This design was run with a modified .lib file in place of the original IHP SG13G2 PDK's. Gate delays, capacitances and power were changed (see the excerpt below), so these are not the results of the original IHP SG13G2. The PDK's .lef, .gds and wire RC files are unchanged.

## src/rtl/mips_multicycle_ctrl.sv

```systemverilog
// Multi-cycle MIPS control FSM: sequences fetch/decode/execute/memory/writeback
// for addu, addiu, lw, sw and jal, trapping on anything else or on a stuck memory.
module mips_multicycle_ctrl #(
  parameter int STALL_LIMIT = 15,
  parameter int CNT_W       = 8
) (
  input  logic        clk,
  input  logic        reset,
  input  logic [31:0] instr,
  input  logic        mem_ready,
  input  logic        zero,
  output logic [3:0]  alu_ctrl,
  output logic        alu_src_a,
  output logic [1:0]  alu_src_b,
  output logic        i_or_d,
  output logic        mem_read,
  output logic        mem_write,
  output logic        ir_write,
  output logic        pc_write,
  output logic        reg_write,
  output logic [1:0]  reg_dst,
  output logic [1:0]  mem_to_reg,
  output logic        instr_done,
  output logic        trap,
  output logic [1:0]  trap_cause,
  output logic [3:0]  state_dbg
);

  localparam logic [3:0] S_FETCH     = 4'd0;
  localparam logic [3:0] S_DECODE    = 4'd1;
  localparam logic [3:0] S_MEM_ADDR  = 4'd2;
  localparam logic [3:0] S_MEM_READ  = 4'd3;
  localparam logic [3:0] S_MEM_WRITE = 4'd4;
  localparam logic [3:0] S_MEM_WB    = 4'd5;
  localparam logic [3:0] S_EXEC_R    = 4'd6;
  localparam logic [3:0] S_EXEC_I    = 4'd7;
  localparam logic [3:0] S_ALU_WB    = 4'd8;
  localparam logic [3:0] S_JUMP      = 4'd9;
  localparam logic [3:0] S_TRAP      = 4'd10;

  localparam logic [5:0] OP_RTYPE = 6'h00;
  localparam logic [5:0] OP_JAL   = 6'h03;
  localparam logic [5:0] OP_ADDIU = 6'h09;
  localparam logic [5:0] OP_LW    = 6'h23;
  localparam logic [5:0] OP_SW    = 6'h2B;
  localparam logic [5:0] FN_ADDU  = 6'h21;

  localparam logic [CNT_W-1:0] CNT_LAST = CNT_W'(STALL_LIMIT - 1);
  localparam logic [CNT_W-1:0] CNT_MAX  = '1;

  logic [3:0]       state_q, state_d;
  logic [CNT_W-1:0] cnt_q, cnt_d;
  logic             trap_q, trap_d;
  logic [1:0]       cause_q, cause_d;
  logic             rdst_r_q, rdst_r_d;
  logic             wait_st, stall_hit;
  logic [5:0]       opcode, funct;

  assign opcode = instr[31:26];
  assign funct  = instr[5:0];

  logic unused_ok;
  assign unused_ok = ^{instr[25:6], zero};

  assign wait_st   = (state_q == S_FETCH) || (state_q == S_MEM_READ) || (state_q == S_MEM_WRITE);
  // The limit cycle is the STALL_LIMIT-th consecutive not-ready cycle; ready on it still wins.
  assign stall_hit = wait_st && !mem_ready && (cnt_q == CNT_LAST);

  always_comb begin
    state_d  = state_q;
    trap_d   = trap_q;
    cause_d  = cause_q;
    rdst_r_d = rdst_r_q;
    cnt_d    = '0;
    if (wait_st && !mem_ready)
      cnt_d = (cnt_q == CNT_MAX) ? cnt_q : cnt_q + 1'b1;
    case (state_q)
      S_FETCH:     if (mem_ready) state_d = S_DECODE;
      S_DECODE: begin
        if (opcode == OP_LW || opcode == OP_SW)               state_d = S_MEM_ADDR;
        else if (opcode == OP_ADDIU)                          state_d = S_EXEC_I;
        else if (opcode == OP_RTYPE && funct == FN_ADDU)      state_d = S_EXEC_R;
        else if (opcode == OP_JAL)                            state_d = S_JUMP;
        else begin
          state_d = S_TRAP;
          trap_d  = 1'b1;
          cause_d = 2'b01;
        end
      end
      S_MEM_ADDR:  state_d = (opcode == OP_LW) ? S_MEM_READ : S_MEM_WRITE;
      S_MEM_READ:  if (mem_ready) state_d = S_MEM_WB;
      S_MEM_WRITE: if (mem_ready) state_d = S_FETCH;
      S_EXEC_R: begin
        state_d  = S_ALU_WB;
        rdst_r_d = 1'b1;
      end
      S_EXEC_I: begin
        state_d  = S_ALU_WB;
        rdst_r_d = 1'b0;
      end
      S_MEM_WB, S_ALU_WB, S_JUMP: state_d = S_FETCH;
      S_TRAP:      state_d = S_TRAP;
      default:     state_d = S_FETCH;
    endcase
    if (stall_hit) begin
      state_d = S_TRAP;
      trap_d  = 1'b1;
      cause_d = 2'b10;
    end
  end

  always_ff @(posedge clk or posedge reset) begin
    if (reset) begin
      state_q  <= S_FETCH;
      cnt_q    <= '0;
      trap_q   <= 1'b0;
      cause_q  <= 2'b00;
      rdst_r_q <= 1'b0;
    end else begin
      state_q  <= state_d;
      cnt_q    <= cnt_d;
      trap_q   <= trap_d;
      cause_q  <= cause_d;
      rdst_r_q <= rdst_r_d;
    end
  end

  // Outputs are forced low while reset is held so requests drop without waiting for an edge.
  always_comb begin
    alu_ctrl   = 4'b0000;
    alu_src_a  = 1'b0;
    alu_src_b  = 2'd0;
    i_or_d     = 1'b0;
    mem_read   = 1'b0;
    mem_write  = 1'b0;
    ir_write   = 1'b0;
    pc_write   = 1'b0;
    reg_write  = 1'b0;
    reg_dst    = 2'd0;
    mem_to_reg = 2'd0;
    instr_done = 1'b0;
    if (!reset) begin
      case (state_q)
        S_FETCH: begin
          mem_read  = 1'b1;
          alu_src_b = 2'd1;
          ir_write  = mem_ready;
          pc_write  = mem_ready;
        end
        S_DECODE:    alu_src_b = 2'd2;
        S_MEM_ADDR: begin
          alu_src_a = 1'b1;
          alu_src_b = 2'd2;
          alu_ctrl  = 4'b0001;
        end
        S_MEM_READ: begin
          mem_read = 1'b1;
          i_or_d   = 1'b1;
        end
        S_MEM_WRITE: begin
          mem_write  = 1'b1;
          i_or_d     = 1'b1;
          instr_done = mem_ready;
        end
        S_MEM_WB: begin
          reg_write  = 1'b1;
          mem_to_reg = 2'd1;
          instr_done = 1'b1;
        end
        S_EXEC_R: begin
          alu_src_a = 1'b1;
          alu_ctrl  = 4'b0010;
        end
        S_EXEC_I: begin
          alu_src_a = 1'b1;
          alu_src_b = 2'd2;
        end
        S_ALU_WB: begin
          reg_write  = 1'b1;
          reg_dst    = {1'b0, rdst_r_q};
          instr_done = 1'b1;
        end
        S_JUMP: begin
          alu_ctrl   = 4'b0011;
          alu_src_b  = 2'd3;
          pc_write   = 1'b1;
          reg_write  = 1'b1;
          reg_dst    = 2'd2;
          mem_to_reg = 2'd2;
          instr_done = 1'b1;
        end
        default: ;
      endcase
    end
  end

  assign trap       = trap_q;
  assign trap_cause = cause_q;
  assign state_dbg  = reset ? S_FETCH : state_q;

endmodule

```

## config.mk

```make
export PLATFORM = ihp-sg13g2
export DESIGN_NAME = mips_multicycle_ctrl
export DESIGN_NICKNAME = d
export VERILOG_FILES = /design/src/rtl/mips_multicycle_ctrl.sv
export SDC_FILE = /design/constraint.sdc
export NUM_CORES = 1
export LEC_CHECK = 0
export BUFFER_PORTS_ARGS = -buffer_cell sg13g2_buf_2
export CORE_ASPECT_RATIO = 0.8
export CORE_MARGIN = 20
export CORE_UTILIZATION = 30
export CTS_CLUSTER_SIZE = 7
export DETAILED_ROUTE_END_ITERATION = 16
export GPL_TIMING_DRIVEN = 0
export LIB_FILES = /design/modified/sg13g2_stdcell_typ_1p20V_25C.lib
export SYNTH_ARGS = -nofsm -noshare
export SYNTH_HDL_FRONTEND = slang
export SYNTH_SLANG_ARGS = --single-unit
export TNS_END_PERCENT = 10
```

## constraint.sdc

```tcl
create_clock -name clk -period 2.85 [get_ports clk]
set_input_delay 0.285 -clock clk [delete_from_list [all_inputs] [get_ports clk]]
set_output_delay 0.285 -clock clk [all_outputs]
set_load 0.05 [all_outputs]
```

## ihp-sg13g2_excerpts/config.mk

```make
# From ihp-sg13g2/config.mk (excerpt)
# The design's config.mk overrides what is set with ?=.
export DONT_USE_CELLS += \
sg13g2_lgcp_1 \
sg13g2_sighold \
sg13g2_slgcp_1 \
sg13g2_dfrbp_2
export IO_PLACER_V ?= Metal2
export IO_PLACER_H ?= Metal3
export CORE_MARGIN ?= 17.5
export PLACE_DENSITY ?= 0.65
export MIN_ROUTING_LAYER    ?= Metal2
export MAX_ROUTING_LAYER    ?= Metal5
```

## ihp-sg13g2_excerpts/tech.lef

```lef
# From ihp-sg13g2/lef/sg13g2_tech.lef (excerpt)
LAYER Metal1
  TYPE ROUTING ;
  DIRECTION HORIZONTAL ;
  PITCH 0.42 ;
  WIDTH 0.16 ;
END Metal1
LAYER Metal2
  TYPE ROUTING ;
  DIRECTION VERTICAL ;
  PITCH 0.48 ;
  WIDTH 0.20 ;
END Metal2
LAYER Metal3
  TYPE ROUTING ;
  DIRECTION HORIZONTAL ;
  PITCH 0.42 ;
  WIDTH 0.20 ;
END Metal3
LAYER Metal4
  TYPE ROUTING ;
  DIRECTION VERTICAL ;
  PITCH 0.48 ;
  WIDTH 0.20 ;
END Metal4
LAYER Metal5
  TYPE ROUTING ;
  DIRECTION HORIZONTAL ;
  PITCH 0.42 ;
  WIDTH 0.20 ;
END Metal5
# From ihp-sg13g2/lef/sg13g2_stdcell.lef (excerpt)
SITE CoreSite
  CLASS CORE ;
  SIZE 0.48 BY 3.78 ;
END CoreSite
```

## ihp-sg13g2_excerpts/setRC.tcl

```tcl
# From ihp-sg13g2/setRC.tcl (excerpt)
# Resistance in kohm and capacitance in pF, per um of wire. Final timing uses extracted values instead.
set_layer_rc -layer Metal2 -resistance 2.53519E-03 -capacitance 1.69121E-04
set_layer_rc -layer Metal3 -resistance 1.54329E-03 -capacitance 1.82832E-04
set_layer_rc -layer Metal4 -resistance 6.31424E-04 -capacitance 1.66454E-04
set_layer_rc -layer Metal5 -resistance 6.84051E-04 -capacitance 8.57431E-05
set_wire_rc -signal -resistance 2.07259E-03 -capacitance 1.73072E-04
set_wire_rc -clock -resistance 2.48603E-03 -capacitance 1.44812E-04
```

## ihp-sg13g2_excerpts/modified/cells.lib

```liberty
/* modified .lib (not the original values) */
/* An excerpt, not the whole library; the values are the modified ones that the flow read. It holds,
   for a selection of cell families, the type with the most instances after synthesis of run 1. It
   also covers part of the worst setup path after synthesis of run 1. Some of that path's arcs have
   their delay table, with only the index points near the path's slews and loads. Further tables are
   examples, with their first few index points only. Other cells, attributes and tables are omitted.
   */
/* /design/modified/sg13g2_stdcell_typ_1p20V_25C.lib (modified) */
library (sg13g2_stdcell_typ_1p20V_25C) {
  delay_model : table_lookup;
  capacitive_load_unit (1,pf);
  leakage_power_unit : "1pW";
  time_unit : "1ns";
  voltage_unit : "1V";
  nom_voltage : 1.2;
  power_lut_template (POWER_7x7ds1) {
    variable_1 : input_transition_time;
    variable_2 : total_output_net_capacitance;
  }
  lu_table_template (TIMING_DELAY_7x7ds1) {
    variable_1 : input_net_transition;
    variable_2 : total_output_net_capacitance;
  }
  power_lut_template (passive_POWER_7x1ds1) {
    variable_1 : input_transition_time;
  }
  cell (sg13g2_a21oi_1) {
    area : 9.072;
    cell_leakage_power : 97.3055;
    pin (Y) {
      direction : "output";
      function : "!((A1*A2)+B1)";
      max_capacitance : 0.3;
      timing () {
        related_pin : "A1";
        timing_sense : negative_unate;
        timing_type : combinational;
        cell_rise (TIMING_DELAY_7x7ds1) {
          index_1 ("0.0186, 0.0966");
          index_2 ("0.001, 0.0234, 0.039");
          values ( \
            "0.0727108, 0.27699, 0.416541", \
            "0.112604, 0.327301, 0.467509" \
          );
        }
      }
      internal_power () {
        related_pin : "B1";
        rise_power (POWER_7x7ds1) {
          index_1 ("0.0186, 0.0966, 0.174");
          index_2 ("0.001, 0.0234");
          values ( \
            "0.00171973, 0.00206285", \
            "0.00167415, 0.00187201", \
            "0.00179224, 0.00181331" \
          );
        }
      }
    }
    pin (A1) {
      direction : "input";
      capacitance : 0.00322489;
      rise_capacitance : 0.00319493;
      fall_capacitance : 0.00325485;
    }
    pin (A2) {
      direction : "input";
      capacitance : 0.00326295;
      rise_capacitance : 0.00331253;
      fall_capacitance : 0.00321338;
    }
    pin (B1) {
      direction : "input";
      capacitance : 0.00307977;
      rise_capacitance : 0.00315522;
      fall_capacitance : 0.00300434;
    }
  }
  cell (sg13g2_and2_1) {
    area : 9.072;
    cell_leakage_power : 89.4465;
    pin (X) {
      direction : "output";
      function : "(A*B)";
      max_capacitance : 0.3;
      timing () {
        related_pin : "A";
        timing_sense : positive_unate;
        timing_type : combinational;
        cell_rise (TIMING_DELAY_7x7ds1) {
          index_1 ("0.0186, 0.0966, 0.174");
          index_2 ("0.001, 0.0234");
          values ( \
            "0.0643086, 0.13103", \
            "0.0955326, 0.163198", \
            "0.116023, 0.184489" \
          );
        }
      }
    }
    pin (A) {
      direction : "input";
      capacitance : 0.00274596;
      rise_capacitance : 0.00274792;
      fall_capacitance : 0.002744;
    }
    pin (B) {
      direction : "input";
      capacitance : 0.00273901;
      rise_capacitance : 0.00279666;
      fall_capacitance : 0.00268136;
    }
  }
  cell (sg13g2_buf_1) {
    area : 7.2576;
    cell_leakage_power : 101.492;
    pin (X) {
      direction : "output";
      function : "A";
      max_capacitance : 0.3;
      timing () {
        related_pin : "A";
        timing_sense : positive_unate;
        timing_type : combinational;
        cell_fall (TIMING_DELAY_7x7ds1) {
          index_1 ("0.0186, 0.0966");
          index_2 ("0.0234, 0.039");
          values ( \
            "0.132706, 0.175612", \
            "0.174827, 0.217815" \
          );
        }
      }
    }
    pin (A) {
      direction : "input";
      capacitance : 0.00219549;
      rise_capacitance : 0.00222395;
      fall_capacitance : 0.00216703;
    }
  }
  cell (sg13g2_buf_8) {
    area : 23.5872;
    pin (X) {
      direction : "output";
      function : "A";
      max_capacitance : 2.4;
      timing () {
        related_pin : "A";
        timing_sense : positive_unate;
        timing_type : combinational;
        cell_fall (TIMING_DELAY_7x7ds1) {
          index_1 ("0.0186, 0.0966");
          index_2 ("0.001, 0.1872");
          values ( \
            "0.0775402, 0.158158", \
            "0.123244, 0.20535" \
          );
        }
      }
    }
    pin (A) {
      direction : "input";
      capacitance : 0.00830881;
      rise_capacitance : 0.00844758;
      fall_capacitance : 0.00817004;
    }
  }
  cell (sg13g2_dfrbpq_1) {
    area : 48.9888;
    cell_leakage_power : 673.881;
    pin (Q) {
      direction : "output";
      function : "IQ";
      max_capacitance : 0.3;
      timing () {
        related_pin : "CLK";
        timing_sense : non_unate;
        timing_type : rising_edge;
        cell_fall (TIMING_DELAY_7x7ds1) {
          index_1 ("0.0186, 0.0966");
          index_2 ("0.001, 0.0234, 0.039");
          values ( \
            "0.175885, 0.238395, 0.277853", \
            "0.218759, 0.281412, 0.321027" \
          );
        }
      }
    }
    pin (CLK) {
      direction : "input";
      capacitance : 0.00285277;
      rise_capacitance : 0.00305843;
      fall_capacitance : 0.00261283;
      internal_power () {
        rise_power (passive_POWER_7x1ds1) {
          index_1 ("0.0186, 0.0966");
          values ( \
            "0.0119305, 0.0115133" \
          );
        }
      }
    }
    pin (D) {
      direction : "input";
      capacitance : 0.00146221;
      rise_capacitance : 0.00145182;
      fall_capacitance : 0.00147261;
    }
    pin (RESET_B) {
      direction : "input";
      capacitance : 0.00523926;
      rise_capacitance : 0.00524949;
      fall_capacitance : 0.00523073;
    }
    ff (IQ,IQN) {
      clear : "RESET_B'";
      clocked_on : "CLK";
      next_state : "D";
    }
  }
  cell (sg13g2_inv_1) {
    area : 5.4432;
    cell_leakage_power : 63.6332;
    pin (Y) {
      direction : "output";
      function : "!(A)";
      max_capacitance : 0.3;
      timing () {
        related_pin : "A";
        timing_sense : negative_unate;
        timing_type : combinational;
        cell_rise (TIMING_DELAY_7x7ds1) {
          index_1 ("0.0186, 0.0966, 0.174");
          index_2 ("0.001, 0.0234");
          values ( \
            "0.0296132, 0.122252", \
            "0.0573601, 0.183426", \
            "0.0712214, 0.231883" \
          );
        }
      }
    }
    pin (A) {
      direction : "input";
      capacitance : 0.0031542;
      rise_capacitance : 0.00321112;
      fall_capacitance : 0.00309728;
    }
  }
  cell (sg13g2_nand2_1) {
    area : 7.2576;
    cell_leakage_power : 90.9951;
    pin (Y) {
      direction : "output";
      function : "!(A*B)";
      max_capacitance : 0.3;
      timing () {
        related_pin : "A";
        timing_sense : negative_unate;
        timing_type : combinational;
        cell_rise (TIMING_DELAY_7x7ds1) {
          index_1 ("0.0186, 0.0966");
          index_2 ("0.001, 0.0234, 0.039");
          values ( \
            "0.0281703, 0.107707, 0.161319", \
            "0.0541949, 0.160596, 0.216121" \
          );
        }
      }
    }
    pin (A) {
      direction : "input";
      capacitance : 0.0026262;
      rise_capacitance : 0.00266415;
      fall_capacitance : 0.00258824;
    }
    pin (B) {
      direction : "input";
      capacitance : 0.00271009;
      rise_capacitance : 0.00281739;
      fall_capacitance : 0.00260278;
    }
  }
  cell (sg13g2_nor2_1) {
    area : 7.2576;
    cell_leakage_power : 82.0943;
    pin (Y) {
      direction : "output";
      function : "!(A+B)";
      max_capacitance : 0.3;
      internal_power () {
        related_pin : "B";
        rise_power (POWER_7x7ds1) {
          index_1 ("0.0186, 0.0966, 0.174");
          index_2 ("0.001, 0.0234");
          values ( \
            "0.00165321, 0.00196243", \
            "0.00159147, 0.00177497", \
            "0.00170552, 0.0017586" \
          );
        }
      }
    }
    pin (A) {
      direction : "input";
      capacitance : 0.00374004;
      rise_capacitance : 0.00370498;
      fall_capacitance : 0.00377509;
    }
    pin (B) {
      direction : "input";
      capacitance : 0.00359044;
      rise_capacitance : 0.00368111;
      fall_capacitance : 0.00349977;
    }
  }
  cell (sg13g2_nor4_1) {
    area : 10.8864;
    pin (Y) {
      direction : "output";
      function : "!(A+B+C+D)";
      max_capacitance : 0.3;
      timing () {
        related_pin : "A";
        timing_sense : negative_unate;
        timing_type : combinational;
        cell_rise (TIMING_DELAY_7x7ds1) {
          index_1 ("0.0186, 0.0966, 0.174");
          index_2 ("0.039, 0.0648");
          values ( \
            "0.673504, 1.03382", \
            "0.705081, 1.06619", \
            "0.728492, 1.08974" \
          );
        }
      }
    }
    pin (A) {
      direction : "input";
      capacitance : 0.0036737;
      rise_capacitance : 0.00363145;
      fall_capacitance : 0.00371594;
    }
    pin (B) {
      direction : "input";
      capacitance : 0.00369369;
      rise_capacitance : 0.00368246;
      fall_capacitance : 0.00370491;
    }
    pin (C) {
      direction : "input";
      capacitance : 0.00365597;
      rise_capacitance : 0.00367299;
      fall_capacitance : 0.00363893;
    }
    pin (D) {
      direction : "input";
      capacitance : 0.00348409;
      rise_capacitance : 0.00359709;
      fall_capacitance : 0.0033711;
    }
  }
  cell (sg13g2_o21ai_1) {
    area : 9.072;
    cell_leakage_power : 140.57;
    pin (Y) {
      direction : "output";
      function : "!((A1+A2)*B1)";
      max_capacitance : 0.3;
      timing () {
        related_pin : "A1";
        timing_sense : negative_unate;
        timing_type : combinational;
        cell_rise (TIMING_DELAY_7x7ds1) {
          index_1 ("0.0186, 0.0966");
          index_2 ("0.001, 0.0234, 0.039");
          values ( \
            "0.111625, 0.373457, 0.552743", \
            "0.159232, 0.427573, 0.607332" \
          );
        }
      }
    }
    pin (A1) {
      direction : "input";
      capacitance : 0.0032704;
      rise_capacitance : 0.00336025;
      fall_capacitance : 0.00318055;
    }
    pin (A2) {
      direction : "input";
      capacitance : 0.00324038;
      rise_capacitance : 0.00342171;
      fall_capacitance : 0.00305905;
    }
    pin (B1) {
      direction : "input";
      capacitance : 0.00311334;
      rise_capacitance : 0.00320063;
      fall_capacitance : 0.00302605;
    }
  }
  cell (sg13g2_or2_1) {
    area : 9.072;
    cell_leakage_power : 85.0223;
    pin (X) {
      direction : "output";
      function : "(A+B)";
      max_capacitance : 0.3;
      timing () {
        related_pin : "B";
        timing_sense : positive_unate;
        timing_type : combinational;
        cell_rise (TIMING_DELAY_7x7ds1) {
          index_1 ("0.6408, 1.263, 2.5074");
          index_2 ("0.039, 0.0648, 0.108");
          values ( \
            "0.412641, 0.510309, 0.674068", \
            "0.50187, 0.59945, 0.763326", \
            "0.624127, 0.723876, 0.889185" \
          );
        }
      }
    }
    pin (A) {
      direction : "input";
      capacitance : 0.00214781;
      rise_capacitance : 0.00213959;
      fall_capacitance : 0.00215603;
    }
    pin (B) {
      direction : "input";
      capacitance : 0.00199849;
      rise_capacitance : 0.0020436;
      fall_capacitance : 0.00195338;
    }
  }
  cell (sg13g2_tielo) {
    area : 7.2576;
    cell_leakage_power : 61.8974;
    pin (L_LO) {
      direction : "output";
      function : "0";
    }
  }
  cell (sg13g2_xor2_1) {
    area : 14.5152;
    cell_leakage_power : 194.058;
    pin (X) {
      direction : "output";
      function : "(A^B)";
      max_capacitance : 0.3;
      timing () {
        related_pin : "A";
        timing_sense : non_unate;
        timing_type : combinational;
        cell_rise (TIMING_DELAY_7x7ds1) {
          index_1 ("0.0186, 0.0966, 0.174");
          index_2 ("0.001, 0.0234");
          values ( \
            "0.0786931, 0.255494", \
            "0.117035, 0.299848", \
            "0.140499, 0.337184" \
          );
        }
      }
    }
    pin (A) {
      direction : "input";
      capacitance : 0.00488348;
      rise_capacitance : 0.0049416;
      fall_capacitance : 0.00482535;
    }
    pin (B) {
      direction : "input";
      capacitance : 0.00436527;
      rise_capacitance : 0.00443425;
      fall_capacitance : 0.00429628;
    }
  }
}
```

# results with the modified .lib
# The excerpt's cells in the synthesized netlist of run 1
[synth_cells_by_type]
columns = ["cell", "n", "total_area_um2"]
rows = [
  ["nor2_1", 24, 174.2],
  ["dfrbpq_1", 16, 783.8],
  ["a21oi_1", 13, 117.9],
  ["o21ai_1", 12, 108.9],
  ["nand2_1", 12, 87.1],
  ["buf_1", 9, 65.3],
  ["inv_1", 8, 43.5],
  ["nor4_1", 6, 65.3],
  ["and2_1", 5, 45.4],
  ["or2_1", 5, 45.4],
  ["xor2_1", 4, 58.1],
  ["buf_8", 3, 70.8],
  ["tielo", 1, 7.3],
  ["types not in the excerpt (16)", 48, 538.9],
  ["all cells", 166, 2211.8],
]

# Cell delays on the worst setup path before layout of run 1
# OpenSTA, ideal clock, no wires.
[synth_launch]
kind = "register to output"
launch_clock_arrival_ns = 0.0000
[synth_path_arcs]
columns = ["cell", "pins", "edges", "input_slew_ns", "fanout", "load_cap_pF", "arc_delay_ns"]
rows = [
  ["dfrbpq_1", "CLK to Q", "rise to fall", 0.0000, 1, 0.0082, 0.1857],
  ["buf_8", "A to X", "fall to fall", 0.0400, 9, 0.0299, 0.1026],
  ["buf_1", "A to X", "fall to fall", 0.0337, 10, 0.0324, 0.1656],
  ["nor4_1", "A to Y", "fall to rise", 0.1312, 2, 0.0520, 0.8981],
  ["or2_1", "B to X", "rise to rise", 1.0737, 1, 0.0500, 0.5163],
]
[synth_path_end]
arrival_time_ns = 1.8684
t_required_ns = 2.5650
slack_ns = 0.6966

# results with the modified .lib
==> qor.txt, run 1 <==
outcome: complete, no violations
Max Slew Vio Count: 0
Final WS setup: 771 ps
max-fanout violation count: 0
first-pass GRT wire length: 7500 um
nature of the critical path endpoint: output pin
final core occ: 39.2%
Tap Count: 0
post-synthesis simple-gate area fraction: 39.3%
Power Density: 377 nW/um2
Hold Vio Cnt, Final: 0
critical setup path kind: reg2out
flops & latches, synth: 16
Ys Warns: 1
Mapped Area: 2210 um2
Metal2 WL: 2510 um
Highest Clock Rate: 0.481 GHz
Post-Route WL: 4670 um
Hold Path Class: reg2reg
Final Cycle Share: 72.9%
post-CTS setup buffers: 0
largest net degree at the start of global routing: 9
fraction of layout cells with a size suffix above 1: 22.9%
CP dominant cell by count: nor2_1
worst-path maximum fanout: 8
post-synthesis compound-gate area fraction: 12.6%
initial antenna violation count: 0
Port Buffers: 36
largest family of logic cells by synthesized area: simple AND/OR/NAND/NOR gates
core area: 6860 um2
slowest stage delay, CP: 230 ps
Ant. Diodes: 0
Die ar.: 15900 um2
Primary FF master, synth: dfrbpq_1
clk sink count: 16
Gate Count Post-Synth: 166
Final min period: 2080 ps
TritonCTS clock tree: built
Remaining DRCs: 0
Initial Util: 32.2%
DR pass1 iterations: 4
Worst-Skew Late Latency: 230 ps
Root Driver: buf_4
Setup Skew: 3.34 ps
via density per instance: 5.69
routability cong.: 0.522
Pleak: 283 nW
Rel. slew slack: 88.7%
Metal3 routed WL: 2120 um
slowest cell on the critical path: dfrbpq_1
VDD IR-drop max: 7060 uV
Clock Path Buffers: 2
Netlist cell types: 29
Wirelength per Cell: 21.4 um
die width: 136 um
Seq/Total Area, Yosys: 35.4%
row cnt: 19
H-tree Lvls: 2
Tot GR Track Use: 4.18%
nets: 256
clk slew on worst S/H paths: 40 ps
I/O pin cnt: 61
DP Wirelength: 3840 um
total number of vias: 1241
crit-path cells: buf_8 > buf_1 > inv_2 > nor2_1 > nand3b_1 > nor2_1 > or2_1 > buf_2
Iteration-0 DRC Markers: 31
max_cap viols: 0
vias in the first global route: 1261
DR WL Metal4: 33 um
post-synthesis xor/xnor area fraction: 3.28%
Setup Viol. Count Final: 0
CTS Buf Count: 5
WP data required: 2570 ps
RSZ-0062 raised after global routing: no
startpoint types: flip-flop
hold_buf cts: 0
P&R area growth vs syn: 21.7%
Die H: 117 um
CP Data Arrival Time: 1790 ps
multiplexer area fraction after synthesis: 0%
dpl ws: 1020 ps
final total power: 1.01 mW
CTS-repair resized insts: 0
syn avg cell area: 13.3 um2
Least-Margin Pin Slew: 283 ps
GR Overflow Total: 0
antenna-violating nets left: 0
Fin Setup TNS: 0 ps
==> layout make-up <==
type	instances	area, um2
Multi-Input combinational cell	127	1220
Fill cell	467	4170
Tie cell	2	14.5
Buffer	13	151
Sequential cell	16	784
Timing Repair Buffer	46	399
Clock buffer	5	72.6
Inverter	9	50.8
==> synth_stat cells (4+ instances only) <==
library cell / n / area [um2]
o21ai_1: 12 / 109
a21oi_1: 13 / 118
and2_1: 5 / 45.4
nor4_1: 6 / 65.3
nand4_1: 7 / 76.2
nand3_1: 6 / 54.4
nor2_1: 24 / 174
xor2_1: 4 / 58.1
buf_1: 9 / 65.3
or2_1: 5 / 45.4
dfrbpq_1: 16 / 784
inv_1: 8 / 43.5
nand2_1: 12 / 87.1
a21o_1: 4 / 50.8
nor2b_1: 7 / 63.5
nor3_1: 6 / 54.4
==> state kept, by name, indices dropped and copies added (netlist names) <==
signal / cells
cnt_q: 8
state_q: 4
trap_cause: 2
rdst_r_q: 1
trap: 1
==> final timing paths <==
check	startpoint	cells after the start	slack, ps	end
setup reg to reg	state_q[3]	8	1030	state_q[1]
hold / removal	rdst_r_q	2	370	rdst_r_q
setup / recovery	state_q[0]	8	770	pc_write
max in group asynchronous	reset	5	1680	cnt_q[3]
hold reg to reg	rdst_r_q	2	370	rdst_r_q
min in group asynchronous	reset	5	1140	cnt_q[1]
==> worst max-delay path, delay by kind of cell (launching register included) <==
kind,cells,cell delay [ps]
buffers and inverters,4,710
flip-flops,1,230
AND/OR/NAND/NOR,4,620
==> cells in the final DEF, fill, tap and decap left out, drive strengths merged <==
cell / instances
or4: 1
o21ai: 12
nor2: 25
inv: 9
nor4: 8
nand3: 6
nand4: 7
a21oi: 13
and2: 5
and4: 3
xor2: 4
buf: 64
nand2: 12
nand3b: 2
and3: 2
or2: 5
nor3: 6
nand2b: 3
a21o: 4
dfrbpq: 16
xnor2: 1
tielo: 2
nor2b: 8
==> cell families after synthesis <==
logic type | count (synthesis)
XOR/XNOR | 5
flip-flops | 16
buffers and inverters | 22
AND/OR/NAND/NOR | 93
other | 1
AO/OA/AOI/OAI | 29
==> per-stage QoR <==
| stage | hold WS, ps | instances | instance area [um2] |
|---|---|---|---|
| after global placement | 359 | 203 | 2550 |
| after CTS | 382 | 218 | 2690 |
| after floorplan | 345 | 167 | 2220 |
| after global routing | 401 | 218 | 2690 |
| final | 373 | 218 | 2690 |
| after detailed placement | 368 | 213 | 2620 |
==> where the power goes <==
group | internal (mW) | switching [mW]
logic | 0.145 | 0.347
clock network | 0.0429 | 0.0503
registers | 0.405 | 0.0238
==> per-layer routing <==
| metal | global-route usage (%) | share of wire (%) | vias to the layer above |
|---|---|---|---|
| Metal1 | - | - | 680 |
| Metal2 | 9.89 | 54 | 549 |
| Metal3 | 7.11 | 45 | 12 |
| Metal4 | 0 | 0.71 | 0 |
| Metal5 | 0 | 0 | - |
Power figures use the tool's default switching activity.
==> inputs of run 2 (changes only) <==
Settings changed: ABC_AREA set to 1.
Clock period 2.85 ns to 2.15 ns, I/O delays scaled along.
# results with the modified .lib
==> run 2 against run 1 <==
Die area shrank 5.9%. Routed wire length shrank 7.2%. Core utilization grew 0.63 points. Total power grew 13%. Count of clock-buffer cells in the layout is the same. Critical path type unchanged. Largest cell class unchanged. Highest routed layer unchanged.
==> qor.txt, run 2 <==
largest family of logic cells by synthesized area: simple AND/OR/NAND/NOR gates
Buffers & Inverters on Critical Path: 3 (-1)
most common cell after layout, fill and taps aside: buf_2
Post-DP Area: 2400 um2 (-8.3%)
largest net degree at the start of global routing: 9 (unchanged)
dpl ws: 517 ps (-503 ps)
max-fanout violation count: 0 (unchanged)
first-pass GRT wire length: 6880 um (-8.3%)
Hold Path Class: in2async
nature of the critical path endpoint: output pin
die width: 132 um (-3.1%)
slowest stage delay, CP: 300 ps (+70 ps)
Max Slew Vio Count: 0 (unchanged)
initial antenna violation count: 0 (unchanged)
hold_buf cts: 0 (unchanged)
crit-path cells: inv_1 > nor3_1 > inv_1 > nor2_1 > nor2_1 > a21oi_1 > buf_2
total number of vias: 1127 (-9.2%)
Setup Viol. Count Final: 0 (unchanged)
critical setup path kind: reg2out
core area: 6210 um2 (-9.5%)
RR Endpoint: trap_cause[0]
final total power: 1.14 mW (+13%)
syn avg cell area: 12.2 um2 (-8.6%)
Primary FF master, synth: dfrbpq_1
Highest Clock Rate: 0.512 GHz
Metal2 WL: 2010 um (-20%)
Final min period: 1950 ps
routability cong.: 0.529 (+1.3%)
slowest cell on the critical path: dfrbpq_1
Die ar.: 14900 um2 (-5.9%)
CP top delay family: buffers and inverters
Clock Path Buffers: 2 (unchanged)
Iteration-0 DRC Markers: 78 (+150%)
post-synthesis xor/xnor area fraction: 2.87% (-0.41 points)
Pleak: 259 nW (-8.5%)
CP Data Arrival Time: 1740 ps (-50 ps)
post-synthesis simple-gate area fraction: 45.5% (+6.2 points)
post-CTS setup buffers: 0 (unchanged)
Seq/Total Area, Yosys: 38.8% (+3.3 points)
Port Buffers: 37 (+2.8%)
post-synthesis compound-gate area fraction: 4.76% (-7.8 points)
CTS-repair resized insts: 0 (unchanged)
Worst R2R Setup Slack: 720 ps (-310 ps)
fraction of layout cells with a size suffix above 1: 24.5% (+1.6 points)
DR WL Metal4: 14 um (-58%)
Tot GR Track Use: 4.26% (+0.073 points)
DR pass1 iterations: 4 (unchanged)
Tap Count: 0 (unchanged)
I/O pin cnt: 61 (unchanged)
multiplexer area fraction after synthesis: 0% (unchanged)
Top reg by flops: cnt_q
largest area contributor in the netlist: dfrbpq_1
antenna-violating nets left: 0 (unchanged)
CP Launch Point: state_q[2]
clk sink count: 16 (unchanged)
Synth area leaders: dfrbpq_1 39%, nand2_1 13%, nor2_1 9.3%, nand3_1 6.3%, inv_1 5.4%
Gate Count Post-Synth: 166 (unchanged)
Setup Skew: 6.65 ps (+3.31 ps)
Root Driver: buf_4
CTS Buf Count: 5 (unchanged)
Worst Setup EP: alu_src_b[1]
worst-path maximum fanout: 6 (-2)
Ant. Diodes: 0 (unchanged)
startpoint types: flip-flop
Metal3 routed WL: 2310 um (+8.8%)
Post-Route WL: 4330 um (-7.2%)
Levels on crit path: 7 (-1)
Final WS setup: 196 ps (-576 ps)
GR Overflow Total: 0 (unchanged)
Least-Margin Pin Slew: 281 ps (-1.79 ps)
Initial Util: 32.6% (+0.33 points)
WP data required: 1930 ps (-640 ps)
P&R area growth vs syn: 22.4%
DP Wirelength: 3600 um (-6.1%)
VDD IR-drop max: 4080 uV (-42%)
clk slew on worst S/H paths: 50 ps (about the same)
worst r2r path cells: 7 (-1)
Rel. slew slack: 88.8% (about the same)
reg2reg start: state_q[1]
Ys Warns: 1 (unchanged)
RSZ-0062 raised after global routing: no
share of the synthesized area in the top cell type: 38.8% (+3.3 points)
final core occ: 39.9% (+0.63 points)
Commonest cells post-synth: 35 x nand2_1, 26 x nor2_1, 20 x inv_1
Remaining DRCs: 0 (unchanged)
Final Cycle Share: 90.9%
vias in the first global route: 1173 (-7.0%)
most frequent cells in the layout: 37 x buf_2, 35 x nand2_1, 25 x nor2_1
Worst-Skew Late Latency: 240 ps (about the same)
flip-flop count of the largest register after layout: 8 (unchanged)
row cnt: 18 (-1)
Die H: 113 um (-2.9%)
most common cell in the netlist: nand2_1
TritonCTS clock tree: built
Netlist cell types: 25 (-14%)
flops & latches, synth: 16 (unchanged)
Final Cell Area: 2470 um2 (-8.1%)
Wirelength per Cell: 20.4 um (-4.5%)
nets: 250 (-2.3%)
max_cap viols: 0 (unchanged)
H-tree Lvls: 2 (unchanged)
Mapped Area: 2020 um2 (-8.6%)
via density per instance: 5.32 (-6.6%)
Hold Vio Cnt, Final: 0 (unchanged)
outcome: complete, no violations
Power Density: 462 nW/um2 (+22%)
==> run 2: cell count changes after synthesis, moves of 6 or more <==
cell | before | now
a21oi_1 | 13 | 7
inv_1 | 8 | 20
nand2_1 | 12 | 35
nand3_1 | 6 | 14
o21ai_1 | 12 | 2
==> run 2: report_power, final <==
part           internal [mW]  total [mW]  switching [mW]
clock                 0.0569       0.126          0.0688
combinational          0.124       0.464           0.340
sequential             0.508       0.551          0.0436
==> run 2: layout make-up <==
type                    count  area [um2]
tie cells                   2        14.5
multi-input cells         123        1090
flip-flops and latches     16         784
fillers                   410        3730
repair buffers             40         357
plain buffers               4        29.0
inverters                  22         127
clock buffers               5        72.6
==> run 2: routing by layer <==
layer	GRT usage, %	vias up	share of wire, %
Metal1	-	626	-
Metal2	9.03	497	46
Metal3	8.08	4	53
Metal4	0	0	0.32
Metal5	0	-	0
==> run 2: how the worst min path moves through the flow <==
stage / end / slack [ps] / cells past startpoint
after detailed placement: trap_cause[1] / 340 / 2
after global placement: trap_cause[1] / 330 / 2
final: state_q[1] / 340 / 2
after CTS: state_q[1] / 340 / 2
after global routing: state_q[1] / 350 / 2
after floorplan: cnt_q[6] / 360 / 2
==> run 2: cell families after synthesis <==
family / Yosys count
compound gates: 10
xor+xnor: 4
buf+inv: 26
flops: 16
other cells: 1
simple gates: 109
==> run 2: through the flow <==
step	TNS (ps)	std cells	hold slack [ps]
2_1_floorplan	-35.4	167	360
3_3_place_gp	0	204	334
3_5_place_dp	0	207	338
4_1_cts	0	212	342
5_1_grt	0	212	348
6_report	0	212	344
==> inputs of run 3 (changes only) <==
--- a/config.mk
+++ b/config.mk
@@ -11,4 +11,5 @@
 export CORE_MARGIN = 20
 export CORE_UTILIZATION = 30
+export CTS_BUF_LIST = sg13g2_buf_16
 export CTS_CLUSTER_SIZE = 7
 export DETAILED_ROUTE_END_ITERATION = 16
==> constraint.sdc (replaced) <==
create_clock -name clk -period 2.15 [get_ports clk]
set_input_delay 0.1075 -clock clk [delete_from_list [all_inputs] [get_ports clk]]
set_output_delay 0.1075 -clock clk [all_outputs]
set_load 0.05 [all_outputs]
# results with the modified .lib
==> run 3 against run 2 <==
Flip-flop and latch count stayed put. Sequential share of layout area is 1.7 points lower. Sequential power hardly changed. Count of clock-buffer cells in the layout stayed put. Global-route usage is 0.16 points lower. Critical path type unchanged. Highest routed layer is now Metal3.
==> qor.txt, run 3 (same netlist as run 2, synthesis figures left out) <==
final total power: 1.34 mW (+17%)
critical setup path kind: reg2out
largest net degree at the start of global routing: 9 (unchanged)
die width: 132 um (unchanged)
clk slew on worst S/H paths: 30 ps (-20 ps)
Tap Count: 0 (unchanged)
total number of vias: 1103 (-2.1%)
H-tree Lvls: 2 (unchanged)
Worst R2R Setup Slack: 760 ps (+40 ps)
initial antenna violation count: 0 (unchanged)
TritonCTS clock tree: built
RR Endpoint: cnt_q[4]
CTS Buf Count: 5 (unchanged)
Final min period: 1690 ps (-267 ps)
P_sw: 477 uW (+5.3%)
nets: 250 (unchanged)
Top reg by flops: cnt_q
Port Buffers: 37 (unchanged)
Root Driver: buf_16
most common cell after layout, fill and taps aside: buf_2
Pleak: 254 nW (-1.9%)
DR pass1 iterations: 4 (unchanged)
Gate power share: 34.1% (-6.6 points)
Setup Skew: 3.05 ps (-3.60 ps)
Sw Ratio: 35.7% (-4.0 points)
Worst-Skew Late Latency: 170 ps (-70 ps)
hold_buf cts: 0 (unchanged)
reg2reg start: state_q[0]
DP Wirelength: 3530 um (-1.9%)
vias in the first global route: 1187 (+1.2%)
clk sink count: 16 (unchanged)
Max Slew Vio Count: 0 (unchanged)
Post-Route WL: 4190 um (-3.3%)
GR Overflow Total: 0 (unchanged)
startpoint types: flip-flop
Die H: 113 um (unchanged)
routability cong.: 0.531 (+0.32%)
Initial Util: 32.6% (unchanged)
max_cap viols: 0 (unchanged)
Highest Clock Rate: 0.593 GHz (+16%)
Hold Path Class: in2async
outcome: complete, no violations
GR Metal3 Demand/Resource: 7.90% (-0.19 points)
Clock Path Buffers: 2 (unchanged)
Final Cycle Share: 78.5% (-12 points)
RSZ-0062 raised after global routing: no
worst-path maximum fanout: 6 (unchanged)
nature of the critical path endpoint: output pin
Remaining DRCs: 0 (unchanged)
most frequent cells in the layout: 37 x buf_2, 35 x nand2_1, 25 x nor2_1
Ant. Diodes: 0 (unchanged)
antenna-violating nets left: 0 (unchanged)
Tot GR Track Use: 4.10% (-0.16 points)
max-fanout violation count: 0 (unchanged)
global route hottest layer: Metal2
post-CTS setup buffers: 0 (unchanged)
Hold Vio Cnt, Final: 0 (unchanged)
Internal: 860 uW (+25%)
CTS-repair resized insts: 0 (unchanged)
flip-flop count of the largest register after layout: 8 (unchanged)
Die ar.: 14900 um2 (unchanged)
VDD IR-drop max: 3740 uV (-8.3%)
worst r2r path cells: 7 (unchanged)
via density per instance: 5.20 (-2.1%)
first-pass GRT wire length: 6840 um (-0.62%)
CP Launch Point: state_q[2]
clock share of power: 24.6% (+14 points)
Final Cell Area: 2620 um2 (+5.8%)
Rel. slew slack: 88.3% (-0.45 points)
GR Util Metal4: 0% (unchanged)
Setup Viol. Count Final: 0 (unchanged)
GR Util Metal2: 8.54% (-0.49 points)
row cnt: 18 (unchanged)
Iteration-0 DRC Markers: 16 (-79%)
WP data required: 2040 ps (+110 ps)
core area: 6210 um2 (unchanged)
fraction of layout cells with a size suffix above 1: 24.1% (-0.47 points)
Least-Margin Pin Slew: 293 ps (+11.3 ps)
Power Density: 511 nW/um2 (+11%)
I/O pin cnt: 61 (unchanged)
sequential group share of total power: 41.3% (-7.0 points)
Post-DP Area: 2390 um2 (-0.45%)
CP Data Arrival Time: 1580 ps (-160 ps)
Wirelength per Cell: 19.8 um (-3.3%)
Worst Setup EP: alu_src_b[1]
P&R area growth vs syn: 29.4%
==> run 3: changes by cell type in the layout (fill, tap and decap cells not counted) <==
| cell | delta |
|---|---|
| buf_16 | +5 |
| nor4_1 | +1 |
| nor4_2 | -1 |
| buf_4 | -5 |
==> run 3: final cells by class <==
cell class | count | area (um2)
tie | 2 | 14.5
inverter | 22 | 127
multi-input combinational | 123 | 1080
buffer | 4 | 29.0
clock buffer | 5 | 227
fill | 401 | 3590
timing repair buffer | 40 | 357
sequential | 16 | 784
==> run 3: layer usage <==
| layer | share of wire, % | wire length (um) |
|---|---|---|
| Metal5 | 0 | 0 |
| Metal4 | 0 | 0 |
| Metal2 | 46 | 1940 |
| Metal3 | 54 | 2260 |
==> run 3: per-stage QoR <==
stage / hold slack, ps / utilization [%] / setup TNS (ps) / instances / worst slack (ps)
after global placement: 333 / 38.2 / 0 / 204 / 558
after floorplan: 360 / - / -108 / 167 / -108
after CTS: 308 / 42.2 / 0 / 212 / 467
after detailed placement: 349 / 38.5 / 0 / 207 / 664
after global routing: 341 / 42.2 / 0 / 212 / 286
final: 315 / 42.2 / 0 / 212 / 463
==> run 3: worst max-delay path: stages, from the launching register on <==
cell	delay, ps
dfrbpq_1	280
inv_1	210
nor3_1	230
inv_1	160
nor2_1	130
nor2_1	70
a21oi_1	120
buf_2	220
==> run 3: how the worst min path moves through the flow <==
stage	startpoint	endpoint	slack [ps]	cells past startpoint
after floorplan	cnt_q[6]	cnt_q[6]	360	2
after global placement	trap_cause[1]	trap_cause[1]	330	2
after detailed placement	trap_cause[1]	trap_cause[1]	350	2
after CTS	reset	state_q[3]	310	2
after global routing	reset	state_q[3]	340	2
final	reset	state_q[3]	310	2
==> run 3: power groups by stage <==
stage          sequential, mW  combinational [mW]  clock [mW]
2_1_floorplan           0.544               0.354           0
3_3_place_gp            0.557               0.453           0
3_5_place_dp            0.555               0.455           0
4_1_cts                 0.552               0.456       0.337
5_1_grt                 0.559               0.501       0.346
6_report                0.552               0.455       0.329
